[src/rtl/axi_pkg.sv]
// ---------------------------------------------------------------------------
// axi_pkg
// Shared constants and types for the AXI-style register file responder.
//   ADDR_W / DATA_W      : address and data widths of the register file
//   RAM_DEPTH            : number of read/write RAM words (0x0..0xB)
//   ADDR_ID / ADDR_WCOUNT: read-only ID and write-counter addresses
//   RESP_OKAY/SLVERR     : response encodings
//   wr_state_t/rd_state_t: write and read FSM state encodings
// ---------------------------------------------------------------------------
package axi_pkg;

  localparam int ADDR_W    = 4;
  localparam int DATA_W    = 8;
  localparam int RAM_DEPTH = 12;

  localparam logic [ADDR_W-1:0] ADDR_ID     = 4'hC;
  localparam logic [ADDR_W-1:0] ADDR_WCOUNT = 4'hD;

  localparam logic [1:0] RESP_OKAY   = 2'b00;
  localparam logic [1:0] RESP_SLVERR = 2'b10;

  typedef enum logic {
    W_IDLE = 1'b0,
    W_RESP = 1'b1
  } wr_state_t;

  typedef enum logic {
    R_IDLE = 1'b0,
    R_DATA = 1'b1
  } rd_state_t;

  // True for addresses that map onto the writable RAM.
  function automatic logic is_ram_addr(input logic [ADDR_W-1:0] a);
    return a < ADDR_W'(RAM_DEPTH);
  endfunction

endpackage

[src/rtl/axi_regbank.sv]
// ---------------------------------------------------------------------------
// axi_regbank
// Storage and read decode for the register file: 12x8 RAM, saturating count
// of successful writes, and the read-only ID register.
// Ports:
//   clk, i_rst_n        : clock, asynchronous active-low reset
//   i_we                : write commit strobe (one cycle)
//   i_waddr, i_wdata    : commit address and data
//   o_wr_ok             : commit address is writable (drives OKAY/SLVERR)
//   i_raddr             : read address (combinational decode)
//   o_rdata, o_rd_ok    : decoded read data and legality
// ---------------------------------------------------------------------------
module axi_regbank
  import axi_pkg::*;
#(
  parameter logic [DATA_W-1:0] ID_VALUE = 8'hA5
) (
  input  logic              clk,
  input  logic              i_rst_n,
  input  logic              i_we,
  input  logic [ADDR_W-1:0] i_waddr,
  input  logic [DATA_W-1:0] i_wdata,
  output logic              o_wr_ok,
  input  logic [ADDR_W-1:0] i_raddr,
  output logic [DATA_W-1:0] o_rdata,
  output logic              o_rd_ok
);

  logic [DATA_W-1:0]    r_ram [RAM_DEPTH];
  logic [DATA_W-1:0]    r_wcount;
  logic [RAM_DEPTH-1:0] w_word_we;

  assign o_wr_ok = is_ram_addr(i_waddr);

  // One-hot word enables; writes to ID/WCOUNT/unmapped hit no word.
  generate
    for (genvar gi = 0; gi < RAM_DEPTH; gi++) begin : g_word_we
      assign w_word_we[gi] = i_we & (i_waddr == ADDR_W'(gi));
    end
  endgenerate

  // RAM is cleared on reset, so it is built from registers.
  always_ff @(posedge clk or negedge i_rst_n) begin
    if (!i_rst_n) begin
      for (int i = 0; i < RAM_DEPTH; i++) begin
        r_ram[i] <= '0;
      end
    end else begin
      for (int i = 0; i < RAM_DEPTH; i++) begin
        if (w_word_we[i]) begin
          r_ram[i] <= i_wdata;
        end
      end
    end
  end

  always_ff @(posedge clk or negedge i_rst_n) begin
    if (!i_rst_n) begin
      r_wcount <= '0;
    end else if (i_we && o_wr_ok && (r_wcount != {DATA_W{1'b1}})) begin
      r_wcount <= r_wcount + DATA_W'(1);
    end
  end

  always_comb begin
    o_rdata = '0;
    o_rd_ok = 1'b0;
    if (is_ram_addr(i_raddr)) begin
      o_rd_ok = 1'b1;
      for (int i = 0; i < RAM_DEPTH; i++) begin
        if (i_raddr == ADDR_W'(i)) begin
          o_rdata = r_ram[i];
        end
      end
    end else if (i_raddr == ADDR_ID) begin
      o_rd_ok = 1'b1;
      o_rdata = ID_VALUE;
    end else if (i_raddr == ADDR_WCOUNT) begin
      o_rd_ok = 1'b1;
      o_rdata = r_wcount;
    end
  end

endmodule

[src/rtl/axi_regfile_responder.sv]
// ---------------------------------------------------------------------------
// axi_regfile_responder
// AXI-lite-style slave over a small register file. Write address and write
// data are buffered independently; the write commits when both are present
// and a response is held until accepted. The read channel runs concurrently
// with a one-cycle registered read.
// Ports:
//   clk, rst                          : clock, asynchronous active-low reset
//   write_address, AW_VALID, AW_READY : write address channel
//   write_data, W_VALID, W_READY      : write data channel
//   B_VALID, B_READY, B_RESP          : write response channel
//   read_address, AR_VALID, AR_READY  : read address channel
//   data_read, R_VALID, R_READY, R_RESP : read data channel
// ---------------------------------------------------------------------------
module axi_regfile_responder
  import axi_pkg::*;
#(
  parameter logic [DATA_W-1:0] ID_VALUE = 8'hA5
) (
  input  logic              clk,
  input  logic              rst,
  input  logic [ADDR_W-1:0] write_address,
  input  logic              AW_VALID,
  output logic              AW_READY,
  input  logic [DATA_W-1:0] write_data,
  input  logic              W_VALID,
  output logic              W_READY,
  output logic              B_VALID,
  input  logic              B_READY,
  output logic [1:0]        B_RESP,
  input  logic [ADDR_W-1:0] read_address,
  input  logic              AR_VALID,
  output logic              AR_READY,
  output logic [DATA_W-1:0] data_read,
  output logic              R_VALID,
  input  logic              R_READY,
  output logic [1:0]        R_RESP
);

  // ---------------- write channel ----------------
  wr_state_t         r_wstate;
  wr_state_t         w_wstate_next;
  logic              r_aw_full;
  logic [ADDR_W-1:0] r_aw_addr;
  logic              r_w_full;
  logic [DATA_W-1:0] r_w_data;
  logic [1:0]        r_bresp;

  logic              w_aw_hs;
  logic              w_w_hs;
  logic              w_commit;
  logic [ADDR_W-1:0] w_waddr;
  logic [DATA_W-1:0] w_wdata;
  logic              w_wr_ok;

  // Ready outputs are gated by rst so they stay low while reset is held.
  assign AW_READY = rst & ~r_aw_full & (r_wstate == W_IDLE);
  assign W_READY  = rst & ~r_w_full  & (r_wstate == W_IDLE);
  assign w_aw_hs  = AW_VALID & AW_READY;
  assign w_w_hs   = W_VALID & W_READY;

  // Commit on the edge where both halves are available, whether they were
  // buffered earlier or are handshaking right now.
  assign w_commit = (r_wstate == W_IDLE) & (r_aw_full | w_aw_hs) & (r_w_full | w_w_hs);
  assign w_waddr  = r_aw_full ? r_aw_addr : write_address;
  assign w_wdata  = r_w_full ? r_w_data : write_data;

  assign B_VALID = (r_wstate == W_RESP);
  assign B_RESP  = r_bresp;

  always_comb begin
    w_wstate_next = r_wstate;
    case (r_wstate)
      W_IDLE: if (w_commit) w_wstate_next = W_RESP;
      W_RESP: if (B_READY)  w_wstate_next = W_IDLE;
      default: w_wstate_next = W_IDLE;
    endcase
  end

  always_ff @(posedge clk or negedge rst) begin
    if (!rst) begin
      r_wstate <= W_IDLE;
    end else begin
      r_wstate <= w_wstate_next;
    end
  end

  // Buffers stay full through W_RESP, which keeps AW/W_READY low until the
  // response is accepted.
  always_ff @(posedge clk or negedge rst) begin
    if (!rst) begin
      r_aw_full <= 1'b0;
      r_aw_addr <= '0;
      r_w_full  <= 1'b0;
      r_w_data  <= '0;
      r_bresp   <= RESP_OKAY;
    end else begin
      if ((r_wstate == W_RESP) && B_READY) begin
        r_aw_full <= 1'b0;
        r_w_full  <= 1'b0;
      end else begin
        if (w_aw_hs) begin
          r_aw_full <= 1'b1;
          r_aw_addr <= write_address;
        end
        if (w_w_hs) begin
          r_w_full <= 1'b1;
          r_w_data <= write_data;
        end
      end
      if (w_commit) begin
        r_bresp <= w_wr_ok ? RESP_OKAY : RESP_SLVERR;
      end
    end
  end

  // ---------------- read channel ----------------
  rd_state_t         r_rstate;
  rd_state_t         w_rstate_next;
  logic [DATA_W-1:0] r_data_read;
  logic [1:0]        r_rresp;
  logic              w_ar_hs;
  logic [DATA_W-1:0] w_rdata;
  logic              w_rd_ok;

  assign AR_READY  = rst & (r_rstate == R_IDLE);
  assign w_ar_hs   = AR_VALID & AR_READY;
  assign R_VALID   = (r_rstate == R_DATA);
  assign data_read = r_data_read;
  assign R_RESP    = r_rresp;

  always_comb begin
    w_rstate_next = r_rstate;
    case (r_rstate)
      R_IDLE: if (w_ar_hs) w_rstate_next = R_DATA;
      R_DATA: if (R_READY) w_rstate_next = R_IDLE;
      default: w_rstate_next = R_IDLE;
    endcase
  end

  always_ff @(posedge clk or negedge rst) begin
    if (!rst) begin
      r_rstate <= R_IDLE;
    end else begin
      r_rstate <= w_rstate_next;
    end
  end

  // Read data is sampled from the pre-edge RAM contents, so a write
  // committing on the same edge is not yet visible.
  always_ff @(posedge clk or negedge rst) begin
    if (!rst) begin
      r_data_read <= '0;
      r_rresp     <= RESP_OKAY;
    end else if (w_ar_hs) begin
      r_data_read <= w_rdata;
      r_rresp     <= w_rd_ok ? RESP_OKAY : RESP_SLVERR;
    end
  end

  axi_regbank #(
    .ID_VALUE(ID_VALUE)
  ) u_regbank (
    .clk     (clk),
    .i_rst_n (rst),
    .i_we    (w_commit),
    .i_waddr (w_waddr),
    .i_wdata (w_wdata),
    .o_wr_ok (w_wr_ok),
    .i_raddr (read_address),
    .o_rdata (w_rdata),
    .o_rd_ok (w_rd_ok)
  );

endmodule

[config.mk]
export PLATFORM = asap7
export DESIGN_NAME = axi_regfile_responder
export DESIGN_NICKNAME = d
export VERILOG_FILES = /design/src/rtl/axi_pkg.sv /design/src/rtl/axi_regbank.sv /design/src/rtl/axi_regfile_responder.sv
export SDC_FILE = /design/constraint.sdc
export NUM_CORES = 1
export LEC_CHECK = 0
export BUFFER_PORTS_ARGS = -buffer_cell BUFx4_ASAP7_75t_R
export CAP_MARGIN = 0
export CORE_ASPECT_RATIO = 0.9
export CORE_UTILIZATION = 56
export CORNER = WC
export CTS_CLUSTER_DIAMETER = 10
export DETAILED_ROUTE_END_ITERATION = 10
export PLACE_DENSITY_LB_ADDON = 0.25
export SKIP_LAST_GASP = 1
export SLEW_MARGIN = 20
export SYNTH_ARGS = -nofsm -noshare
export SYNTH_HDL_FRONTEND = slang
export SYNTH_SLANG_ARGS = --single-unit
export TNS_END_PERCENT = 5
[constraint.sdc]
# times in ps, capacitances in fF
create_clock -name clk -period 630 [get_ports clk]
set_input_delay 94.5 -clock clk [delete_from_list [all_inputs] [get_ports clk]]
set_output_delay 94.5 -clock clk [all_outputs]
set_load 0.5 [all_outputs]
---- Word level (Yosys, flattened, before mapping) ----
Index checks and enable logic that the tools add are counted.
storage, ports and cells
  flip-flop bits (word level) ............. 132
  output and inout port bits .............. 17
  word-level logic and storage cells ...... 120
operators by class
  add/sub/neg operators ................... 1
  magnitude comparators ................... 2
  equal/unequal tests ..................... 25
  muxes and demuxes ....................... 32
  bitwise operators ....................... 29
  reduce and logical (&&, ||, !) cells .... 9
operators by type and width
  cell                                                             number
  8-bit two-way mux                                                16
  4-bit == test, second input constant                             10
  4-bit by 3-bit == test with 1-bit output, second input constant  8
  1-bit AND                                                        22
  4-bit by 2-bit == test with 1-bit output, second input constant  4
  1-bit two-way mux                                                11
  8-bit by 1-bit adder with 8-bit output, second input constant    1
  4-bit by 1-bit == test with 1-bit output, second input constant  2
  4-bit logical NOT                                                2
  4-bit less-than comparator, second input constant                2
  8-bit != test, second input constant                             1
  1-bit NOT                                                        5
  2-bit two-way mux                                                2
  4-bit two-way mux                                                1
  1-bit one-hot mux with 2 select lines                            2
  2-bit AND reduction                                              2
  2-bit nonzero test                                               2
  1-bit logical AND                                                3
  1-bit OR                                                         2

---- Logic depth before layout (Yosys ltp) ----
Gate-level depths: netlist of the first run.
  depth after elaboration ................. 14
  depth in mapped cells ................... 8
  mapped depth without buffers ............ 6

---- Modules after synthesis ----
A second synthesis of the first run with hierarchy kept.
second synthesis, totals
  cell total of the unflattened synthesis .. 697
  area total of the unflattened synthesis .. 103.970 µm²
modules (own cells, without submodules)
  module                 times used  cells an instance  area an instance (µm²)
  axi_regbank            1           560                84.520
  axi_regfile_responder  1           137                19.450

---- Worst setup path before layout of the first run ----
Ideal clock, no wire load.
  kind .................................... register to register
  start ................................... register r_aw_full
  end ..................................... register u_regbank.r_wcount[4]
  setup time .............................. 34.2 ps
  arrival ................................. 415.2 ps
  setup slack ............................. 180.6 ps
  stages on the path, launching flop included .. 7
  cells stage by stage .................... DFFASRHQNx1 -> BUFx6f -> AOI221x1 -> OA21x2 -> OAI21x1 -> OR5x1 -> XOR2x2
between the ends
  cells in the longest elaborated chain, start to end .. 9
  elaborated cells between the ends (all ways) .. 11
  those cells by class .................... 1 x order compare; 1 x mux; 7 x bitwise; 2 x reduce/logical
RTL lines
  item                                 line                          RTL
  start, declared                      axi_regfile_responder.sv:43   logic r_aw_full;
  start signal, assigned               axi_regfile_responder.sv:92   r_aw_full <= 1'b0;
  start signal, assigned               axi_regfile_responder.sv:99   r_aw_full <= 1'b0;
  start signal, assigned               axi_regfile_responder.sv:103  r_aw_full <= 1'b1;
  1-bit NOT                            axi_regfile_responder.sv:57   assign AW_READY = rst & ~r_aw_full & (r_wstate == W_IDLE);
  1-bit AND (2 in series)              axi_regfile_responder.sv:57
  1-bit AND                            axi_regfile_responder.sv:59   assign w_aw_hs = AW_VALID & AW_READY;
  1-bit OR                             axi_regfile_responder.sv:64   assign w_commit = (r_wstate == W_IDLE) & (r_aw_full | w_aw_hs) & (r_w_full | w_w_hs);
  1-bit AND (2 in series)              axi_regfile_responder.sv:64
  1-bit logical AND (*) (2 in series)  axi_regbank.sv:60             end else if (i_we && o_wr_ok && (r_wcount != {DATA_W{1'b1}})) begin
  end signal, assigned                 axi_regbank.sv:61             r_wcount <= r_wcount + DATA_W'(1);
  end, declared                        axi_regbank.sv:30             logic [DATA_W-1:0] r_wcount;
Mark *: on every way between the ends. The rest lies on a longest branch, timed or not.
A chain may end at the register's enable or synchronous reset.

---- Worst setup path in the final report of the first run ----
  start ................................... register r_w_full
  end ..................................... output W_READY
between the ends
  cells in the longest elaborated chain, start to end .. 3
RTL lines
  item                     line                          RTL
  start, declared          axi_regfile_responder.sv:45   logic r_w_full;
  start signal, assigned   axi_regfile_responder.sv:94   r_w_full <= 1'b0;
  start signal, assigned   axi_regfile_responder.sv:100  r_w_full <= 1'b0;
  start signal, assigned   axi_regfile_responder.sv:107  r_w_full <= 1'b1;
  1-bit NOT                axi_regfile_responder.sv:58   assign W_READY = rst & ~r_w_full & (r_wstate == W_IDLE);
  1-bit AND (2 in series)  axi_regfile_responder.sv:58
  end, declared            axi_regfile_responder.sv:27   output logic W_READY,
No other way between the ends.

==> results of run 1 <==
worst max-delay path, stage by stage, from the launching register on:
cell         delay [ps]
DFFASRHQNx1          92
BUFx2               101
AND3x1               74
BUFx4                43
per-layer routing:
layer | global-route usage | routed length [um] | vias to the layer above
M1 | - | - | 2536
M2 | 0.282 | 790 | 3980
M3 | 0.232 | 1110 | 586
M4 | 0.0339 | 301 | 43
M5 | 0.0267 | 49 | 0
M6 | 0 | 0 | 0
M7 | 0 | 0 | -
power by group through the flow:
stage	combinational (mW)	clock, mW	sequential, mW
finish	0.327	0.196	0.397
global route	0.341	0.204	0.401
CTS	0.324	0.197	0.396
detailed placement	0.323	0	0.398
global placement	0.317	0	0.397
floorplan	0.283	0	0.377
Yosys cell counts, drive strengths merged:
library cell	n	area share
OA211	2	0.0023
TIELO	1	0.00043
OR2	10	0.0086
OAI21	18	0.021
AOI22	5	0.0071
NOR2	19	0.016
BUF	37	0.034
AO22	1	0.0013
NAND2	123	0.11
OA21	129	0.13
AO32	9	0.010
AND4	3	0.0030
AO221	6	0.0086
OA22	9	0.013
OR4	7	0.0071
AOI221	1	0.0020
XOR2	4	0.0063
OAI22	2	0.0029
INV	53	0.023
AND2	28	0.026
XNOR2	2	0.0031
OA33	10	0.014
DFFASRHQN	130	0.48
AND3	13	0.014
OR5	2	0.0023
AOI21	1	0.0011
OR3	17	0.015
TIEHI	1	0.00043
AO21	42	0.036
registers in the layout (all words and copies together) (netlist names):
signal,cells
r_aw_addr,4
R_VALID,1
data_read,8
R_RESP,1
B_VALID,1
r_aw_full,1
r_w_data,8
r_w_full,1
u_regbank.r_ram,96
B_RESP,1
u_regbank.r_wcount,8
worst paths after layout:
path | depth (start not counted) | end | start | slack (ps)
worst max-delay path | 3 | W_READY | r_w_full | 96
min in group asynchronous | 3 | B_VALID | rst | 17
worst min register to register | 1 | data_read[4] | data_read[4] | 86
worst min-delay path | 3 | R_VALID | R_READY | 8
max in group asynchronous | 6 | u_regbank.r_ram[95] | rst | 442
worst max register to register | 6 | u_regbank.r_wcount[4] | r_aw_full | 109
metrics by stage:
step	util	total power, mW	setup slack (ps)	area, um^2
final	0.651	0.920	96.3	117
after global routing	0.651	0.946	76.2	117
after CTS	0.648	0.916	94.1	117
after detailed placement	0.618	0.720	117	111
after global placement	0.618	0.715	125	111
after floorplan	-	0.660	181	108
cells by family after synthesis:
logic type / count (synthesis) / share of synthesized area
DFF: 130 / 0.483
AOI/OAI and AO/OA: 235 / 0.248
other: 2 / 0.000857
and+or+nand+nor: 222 / 0.202
buffers and inverters: 90 / 0.0567
xor gates and xnor gates: 6 / 0.00942
layout by cell type (no fill, tap or decap), types with 10 or more instances in the layout:
cell type	count
OR2x2	10
OR3x1	17
OA21x2	129
NOR2x1	19
BUFx10	20
OAI21x1	18
OA33x2	10
AND2x2	24
BUFx4	37
NAND2x1	114
AND3x1	10
DFFASRHQNx1	130
TIEHIx1	130
AO21x1	42
INVx1	50
layout make-up:
class	instances	area [um^2]
tie cells	132	5.77
repair buffers	49	5.10
flip-flops and latches	130	49.3
well taps	94	2.74
clock inverters	10	0.860
fillers	907	62.9
inverters	53	2.36
clock buffers	22	4.26
multi-input cells	463	46.9
what timing repair did:
item | in CTS | in global routing
hold endpoints to repair | 22 | 0
hold buffers | 5 | 0
setup buffers | 0 | 0
==> out/summary.txt, run 1 <==
status: completed
nature of the critical path endpoint: output port
per-cell routed wire length: 2.36 um
Final setup violation count: 0
Hold WC Path Type: in -> reg
combinational share of power: 0.355
chip width: 16.2 um
vias in the first global route: 6333
maxcap violations: 0
Vias: 7145
clock skew: 10.6 ps
Slew Limit Fails: 0
Port Buffers: 37
first-pass GRT wire length: 3450 um
first-iteration detailed-routing DRC count: 253
post-layout min period: 534 ps
Total Die Area: 240 um^2
sequential fraction of the synthesis area: 0.483
antenna-violating nets left: 0
CTS sink cnt: 130
IO Count: 40
RSZ-0062 raised after global routing: false
worst-skew pair later-pin latency: 126 ps
Clk pwr share: 0.213
Final Cycle Share: 0.847
Post-Route WL: 2250 um
mapped cell area: 102 um^2
switching power: 0.310 mW
quantity of gates resized following cts: 0
largest net degree at the start of global routing: 63
Std-Cell Rows: 47
count of cell types in the netlist: 38
P_leak: 1120 nW
Peak VDD IR: 0.00254 V
Sum Neg Setup Slack: 0 ps
fmax: 1.87 GHz
worst hold slack: 7.88 ps
worst path arrival time: 439 ps
power density cells: 7840 nW/um^2
routed vias/inst: 7.50
global-route usage over all layers: 0.117
Slew Limit Headroom: 0.393
sequential power share: 0.431
area of the core: 180 um^2
Initial DRT Pass Iterations: 4
Ys Warns: 1
Final Hold Fails: 0
Root Driver: BUFx4
die height: 14.8 um
CP Class: reg -> out
CP Launch Type: register
placed cells: 914
crit-path max FO: 24
Reg clk slew, reported paths: 22 ps
ant diodes: 0
HPWL reported at the end of detailed placement: 1600 um
DRC: 0
GP Congestion: 0.618
Initial Util: 0.567
Overflow after GRT: 0
Layout area overhead: 14.9%
CTS max path bufs: 2
cell count after synthesis: 685
CTS tree: done
CTS Buf Count: 17
fin cells: 953
H-Tree Depth: 4
P_int: 0.608 mW
worst-margin pin slew: 194 ps
layout cell share with drive strength beyond 1: 0.339
switch share: 0.337
critical path required time: 536 ps
NumNets Final: 869
Syn Area/Cell: 0.149 um^2
Seq cells post-synth: 130
No activity file was read; power rests on OpenSTA's default activity.
==> inputs of run 2 (changes only) <==
Clock period 630 ps to 520 ps, I/O delays scaled along.
==> out/summary.txt, run 2 (synthesized netlist as in run 1, its figures left out) <==
status: completed (unchanged)
Sum Neg Setup Slack: 0 ps (unchanged)
worst-skew pair later-pin latency: 125 ps (was 126 ps)
H-Tree Depth: 4 (unchanged)
post-layout min period: 487 ps
Final Cycle Share: 0.937
cell count of the worst hold path: 3 (unchanged)
Initial Util: 0.567 (unchanged)
worst hold slack: 11.3 ps (was 7.88 ps)
Initial DRT Pass Iterations: 4 (unchanged)
Final setup violation count: 0 (unchanged)
RR Startpoint: r_aw_full (unchanged)
first-iteration detailed-routing DRC count: 208 (was 253)
Final Hold Fails: 0 (unchanged)
nature of the critical path endpoint: register (was output port)
Finished Core Util: 0.658 (was 0.651)
CTS max path bufs: 2 (unchanged)
routed vias/inst: 7.57 (was 7.50)
Post-Route WL: 2280 um (was 2250 um)
ant diodes: 0 (unchanged)
Reg clk slew, reported paths: 24 ps (was 22 ps)
Clk pwr share: 0.215 (was 0.213)
Overflow after GRT: 0 (unchanged)
maxcap violations: 0 (unchanged)
die height: 14.8 um (unchanged)
CTS sink cnt: 130 (unchanged)
max reg flops: 96 (unchanged)
chip width: 16.2 um (unchanged)
Root Driver: BUFx4 (unchanged)
worst-margin pin slew: 218 ps (was 194 ps)
Total Die Area: 240 um^2 (unchanged)
Layout area overhead: 16.1% (was 14.9%)
Hold WC Path Type: in -> reg (unchanged)
antenna-violating nets left: 0 (unchanged)
IO Count: 40 (unchanged)
critical path required time: 610 ps (was 536 ps)
layout cell share with drive strength beyond 1: 0.351 (was 0.339)
sequential power share: 0.427 (was 0.431)
worst path arrival time: 577 ps (was 439 ps)
HPWL reported at the end of detailed placement: 1650 um (was 1600 um)
clock skew: 10.3 ps (was 10.6 ps)
first-pass GRT wire length: 3480 um (was 3450 um)
NumNets Final: 886 (was 869)
Slew Limit Headroom: 0.319 (was 0.393)
CP Class: reg -> reg (was reg -> out)
global-route usage over all layers: 0.118 (was 0.117)
combinational share of power: 0.358 (was 0.355)
beginning of the worst hold path: W_VALID (was R_READY)
DRC: 0 (unchanged)
r2r setup slk: 33 ps (was 109 ps)
Vias: 7335 (was 7145)
fmax: 2.05 GHz
CTS Buf Count: 17 (unchanged)
Worst Hold End: r_w_full (was R_VALID)
CP Launch Type: register (unchanged)
switching power: 0.374 mW (was 0.310 mW)
CTS tree: done (unchanged)
most frequent cells in the layout: DFFASRHQNx1, TIEHIx1, OA21x2 (unchanged)
crit-path max FO: 9 (was 24)
largest net degree at the start of global routing: 68 (was 63)
vias in the first global route: 6318 (was 6333)
RSZ-0062 raised after global routing: false (unchanged)
power density cells: 9420 nW/um^2 (was 7840 nW/um^2)
Biggest register: u_regbank.r_ram (unchanged)
per-cell routed wire length: 2.35 um (was 2.36 um)
Slew Limit Fails: 0 (unchanged)
switch share: 0.335 (was 0.337)
Port Buffers: 37 (unchanged)
P_int: 0.742 mW (was 0.608 mW)
Reg2Reg Depth: 6 (unchanged)
GP Congestion: 0.610 (was 0.618)
P_leak: 1130 nW (was 1120 nW)
Std-Cell Rows: 47 (unchanged)
worst flop-to-flop path endpoint: u_regbank.r_wcount[4] (unchanged)
area of the core: 180 um^2 (unchanged)
Peak VDD IR: 0.00315 V (was 0.00254 V)
-- run 2: through the flow --
| stage | total power, mW | instances | setup slack (ps) | instance area [um^2] |
|---|---|---|---|---|
| final | 1.12 | 969 | 32.9 | 119 |
| after detailed placement | 0.872 | 920 | 25.9 | 112 |
| after global routing | 1.15 | 969 | 16.8 | 119 |
| after CTS | 1.11 | 969 | 4.21 | 119 |
| after global placement | 0.866 | 920 | 33.9 | 112 |
| after floorplan | 0.799 | 815 | 70.6 | 108 |
-- run 2: cell type report --
cell class | count | area [um^2]
tie | 132 | 5.77
inverter | 53 | 2.36
tap | 94 | 2.74
timing repair buffer | 66 | 6.01
fill | 948 | 61.7
clock buffer | 23 | 4.40
sequential | 130 | 49.3
clock inverter | 8 | 1.01
multi-input combinational | 463 | 46.9
-- run 2: how the worst max path moves through the flow --
stage,startpoint,to,depth (start not counted),slack [ps]
after floorplan,r_aw_full,u_regbank.r_wcount[4],6,71
after global routing,r_aw_full,u_regbank.r_wcount[4],6,17
after CTS,r_w_full,W_READY,3,4
after detailed placement,read_address[1],data_read[6],7,26
final,r_aw_full,u_regbank.r_wcount[4],6,33
after global placement,read_address[1],data_read[4],7,34
-- run 2: what timing repair did --
action,4_1_cts,5_1_grt
endpoints found under the setup margin,0,1
gates resized for setup,0,1
endpoints found under the hold margin,22,0
hold buffers,18,0
setup buffers,0,0
-- run 2: power by group through the flow --
stage | combinational, mW | clock [mW] | sequential, mW
after global routing | 0.416 | 0.250 | 0.483
after detailed placement | 0.395 | 0 | 0.477
after floorplan | 0.342 | 0 | 0.457
final | 0.400 | 0.240 | 0.477
after global placement | 0.388 | 0 | 0.478
after CTS | 0.398 | 0.242 | 0.475
-- run 2: critical path: stages (launching register included) --
cell	delay, ps
DFFASRHQNx1	138
NAND2x1	53
OA21x2	49
OA21x2	44
OAI21x1	34
OR5x1	80
XOR2x2	53
-- run 2: layer usage --
metal	part of all wire	wire length [um]	track usage	vias up
M5	0.019	43	0.0236	0
M1	-	-	-	2569
M7	0	0	0	-
M3	0.50	1140	0.236	636
M2	0.35	790	0.285	4079
M4	0.14	310	0.0352	51
M6	0	0	0	0
==> inputs of run 3 (changes only) <==
Settings changed: BUFFER_PORTS_ARGS -buffer_cell BUFx4_ASAP7_75t_R to default, DONT_BUFFER_PORTS from default to 1, PLACE_DENSITY from default to 0.74, PLACE_DENSITY_LB_ADDON 0.25 to default.
Clock period 520 ps to 550 ps, I/O delays scaled along.
==> out/summary.txt, run 3 (synthesized netlist as in run 1, its figures left out) <==
worst path arrival time: 587 ps (was 577 ps)
NumNets Final: 867 (was 886)
Overflow after GRT: 0 (unchanged)
nature of the critical path endpoint: register (unchanged)
DRC: 0 (unchanged)
P_leak: 1100 nW (was 1130 nW)
M3 WL post-DR: 1130 um (was 1140 um)
worst-margin pin slew: 183 ps (was 218 ps)
ant diodes: 0 (unchanged)
Slowest-stage cell, CP: DFFASRHQNx1 (unchanged)
area of the core: 180 um^2 (unchanged)
RR Startpoint: r_aw_full (unchanged)
r2r setup slk: 53 ps (was 33 ps)
clock skew: 8.39 ps (was 10.3 ps)
fin cells: 950 (was 969)
CP Launch Type: register (unchanged)
Port Buffers: 0 (was 37)
Slew Limit Fails: 0 (unchanged)
Layout area overhead: 14.3% (was 16.1%)
first-pass GRT wire length: 3520 um (was 3480 um)
routed vias/inst: 7.65 (was 7.57)
CP Class: reg -> reg (unchanged)
cell depth of the worst setup path: 5 (was 6)
setup slack after layout: 52.9 ps (was 32.9 ps)
IO Count: 40 (unchanged)
vias in the first global route: 6397 (was 6318)
status: completed (unchanged)
placed cells: 876 (was 920)
Finished Core Util: 0.648 (was 0.658)
Slew Limit Headroom: 0.429 (was 0.319)
Tot Pwr: 1.06 mW (was 1.12 mW)
worst flop-to-flop path endpoint: u_regbank.r_ram[36] (was u_regbank.r_wcount[4])
largest net degree at the start of global routing: 131 (was 68)
CP max stage delay: 133 ps (was 138 ps)
crit path to: u_regbank.r_ram[36] (was u_regbank.r_wcount[4])
Std-Cell Rows: 47 (unchanged)
CTS sink cnt: 130 (unchanged)
pre-CTS setup slack: 71.2 ps (was 25.9 ps)
Post-Route WL: 2320 um (was 2280 um)
power density cells: 9090 nW/um^2 (was 9420 nW/um^2)
layout cell share with drive strength beyond 1: 0.336 (was 0.351)
M4 wire len: 314 um (was 310 um)
Initial Util: 0.567 (unchanged)
fmax: 2.01 GHz (was 2.05 GHz)
Reg clk slew, reported paths: 22 ps (was 24 ps)
Final setup violation count: 0 (unchanged)
HPWL reported at the end of detailed placement: 1560 um (was 1650 um)
Total Die Area: 240 um^2 (unchanged)
chip width: 16.2 um (unchanged)
number of buffers and inverters on the critical path: 1 (was 0)
Final Hold Fails: 0 (unchanged)
antenna-violating nets left: 0 (unchanged)
most frequent cells in the layout: DFFASRHQNx1, TIEHIx1, OA21x2 (unchanged)
CP startpoint: r_aw_full (unchanged)
critical path required time: 640 ps (was 610 ps)
Final Cycle Share: 0.904 (was 0.937)
global-route usage over all layers: 0.120 (was 0.118)
first-iteration detailed-routing DRC count: 171 (was 208)
Biggest register: u_regbank.r_ram (unchanged)
Initial DRT Pass Iterations: 3 (was 4)
CTS max path bufs: 2 (unchanged)
RSZ-0062 raised after global routing: false (unchanged)
CP Cell Sequence: BUFx2, AND2x2, AO32x1, NAND2x2, OA21x2 (was NAND2x1, OA21x2, OA21x2, OAI21x1, OR5x1, XOR2x2)
CTS tree: done (unchanged)
maxcap violations: 0 (unchanged)
post-layout min period: 497 ps (was 487 ps)
Vias: 7270 (was 7335)
fill count: 925 (was 948)
worst-skew pair later-pin latency: 125 ps (about the same)
H-Tree Depth: 4 (unchanged)
per-cell routed wire length: 2.44 um (was 2.35 um)
max reg flops: 96 (unchanged)
Hold WC Path Type: in -> reg (unchanged)
Sum Neg Setup Slack: 0 ps (unchanged)
Peak VDD IR: 0.00304 V (was 0.00315 V)
GP Congestion: 0.644 (was 0.610)
Reg2Reg Depth: 5 (was 6)
crit-path max FO: 16 (was 9)
die height: 14.8 um (unchanged)
M2 WL: 807 um (was 790 um)
Root Driver: BUFx4 (unchanged)
delay-heaviest family, CP: compound AO/OA/AOI/OAI gates (was flip-flops)
CTS Buf Count: 17 (unchanged)
==> run 3: cell types whose count changed in the layout (fill, tap and decap cells not counted), sizes merged <==
| cell | previous run | this run |
|---|---|---|
| BUF | 89 | 73 |
| INV | 60 | 58 |
| CKINVDC | 1 | 0 |
==> run 3: where the power goes <==
group / internal, mW / leakage [nW] / total (mW) / switching, mW
logic: 0.199 / 650 / 0.377 / 0.177
clock network: 0.148 / 107 / 0.236 / 0.0879
registers: 0.365 / 343 / 0.448 / 0.0827
total: 0.712 / 1100 / 1.06 / 0.348
==> run 3: final cells by class <==
cell class / instances / area (um^2) / share of cell area
inverter: 53 / 2.36 / 0.0202
sequential: 130 / 49.3 / 0.422
tap: 94 / 2.74 / 0.0235
clock buffer: 26 / 4.94 / 0.0423
tie: 132 / 5.77 / 0.0495
clock inverter: 5 / 0.408 / 0.00350
timing repair buffer: 47 / 4.26 / 0.0365
multi-input combinational: 463 / 46.9 / 0.402
==> run 3: worst min-delay path, cell delays in order <==
cell and delay [ps]:
NAND2x1 24, AOI22x1 19, BUFx2 28
==> run 3: per-layer routing <==
metal | share of wire | vias up | GRT usage
M2 | 0.35 | 4119 | 0.283
M3 | 0.49 | 577 | 0.236
M6 | 0 | 0 | 0
M1 | - | 2531 | -
M5 | 0.025 | 0 | 0.0288
M4 | 0.14 | 43 | 0.0401
M7 | 0 | - | 0
==> run 3: what timing repair did <==
action	in CTS	in global routing
setup buffers	0	0
endpoints found under the hold margin	149	26
hold buffers	38	3
==> run 3: per-stage QoR <==
step / cell area [um^2] / hold WS [ps]
2_1_floorplan: 108 / 54.3
3_3_place_gp: 107 / 59.4
3_5_place_dp: 107 / 59.2
4_1_cts: 116 / 0.0942
5_1_grt: 117 / 0.286
6_report: 117 / 6.34
==> run 3: worst min-delay path by stage <==
stage	startpoint	end	slack [ps]	cells past startpoint
6_report	W_VALID	r_w_full	6	3
5_1_grt	W_VALID	r_w_full	0.3	3
4_1_cts	read_address[3]	data_read[5]	0.09	3
3_5_place_dp	rst	u_regbank.r_ram[33]	59	0
3_3_place_gp	rst	u_regbank.r_ram[25]	59	0
2_1_floorplan	rst	B_RESP[1]	54	0
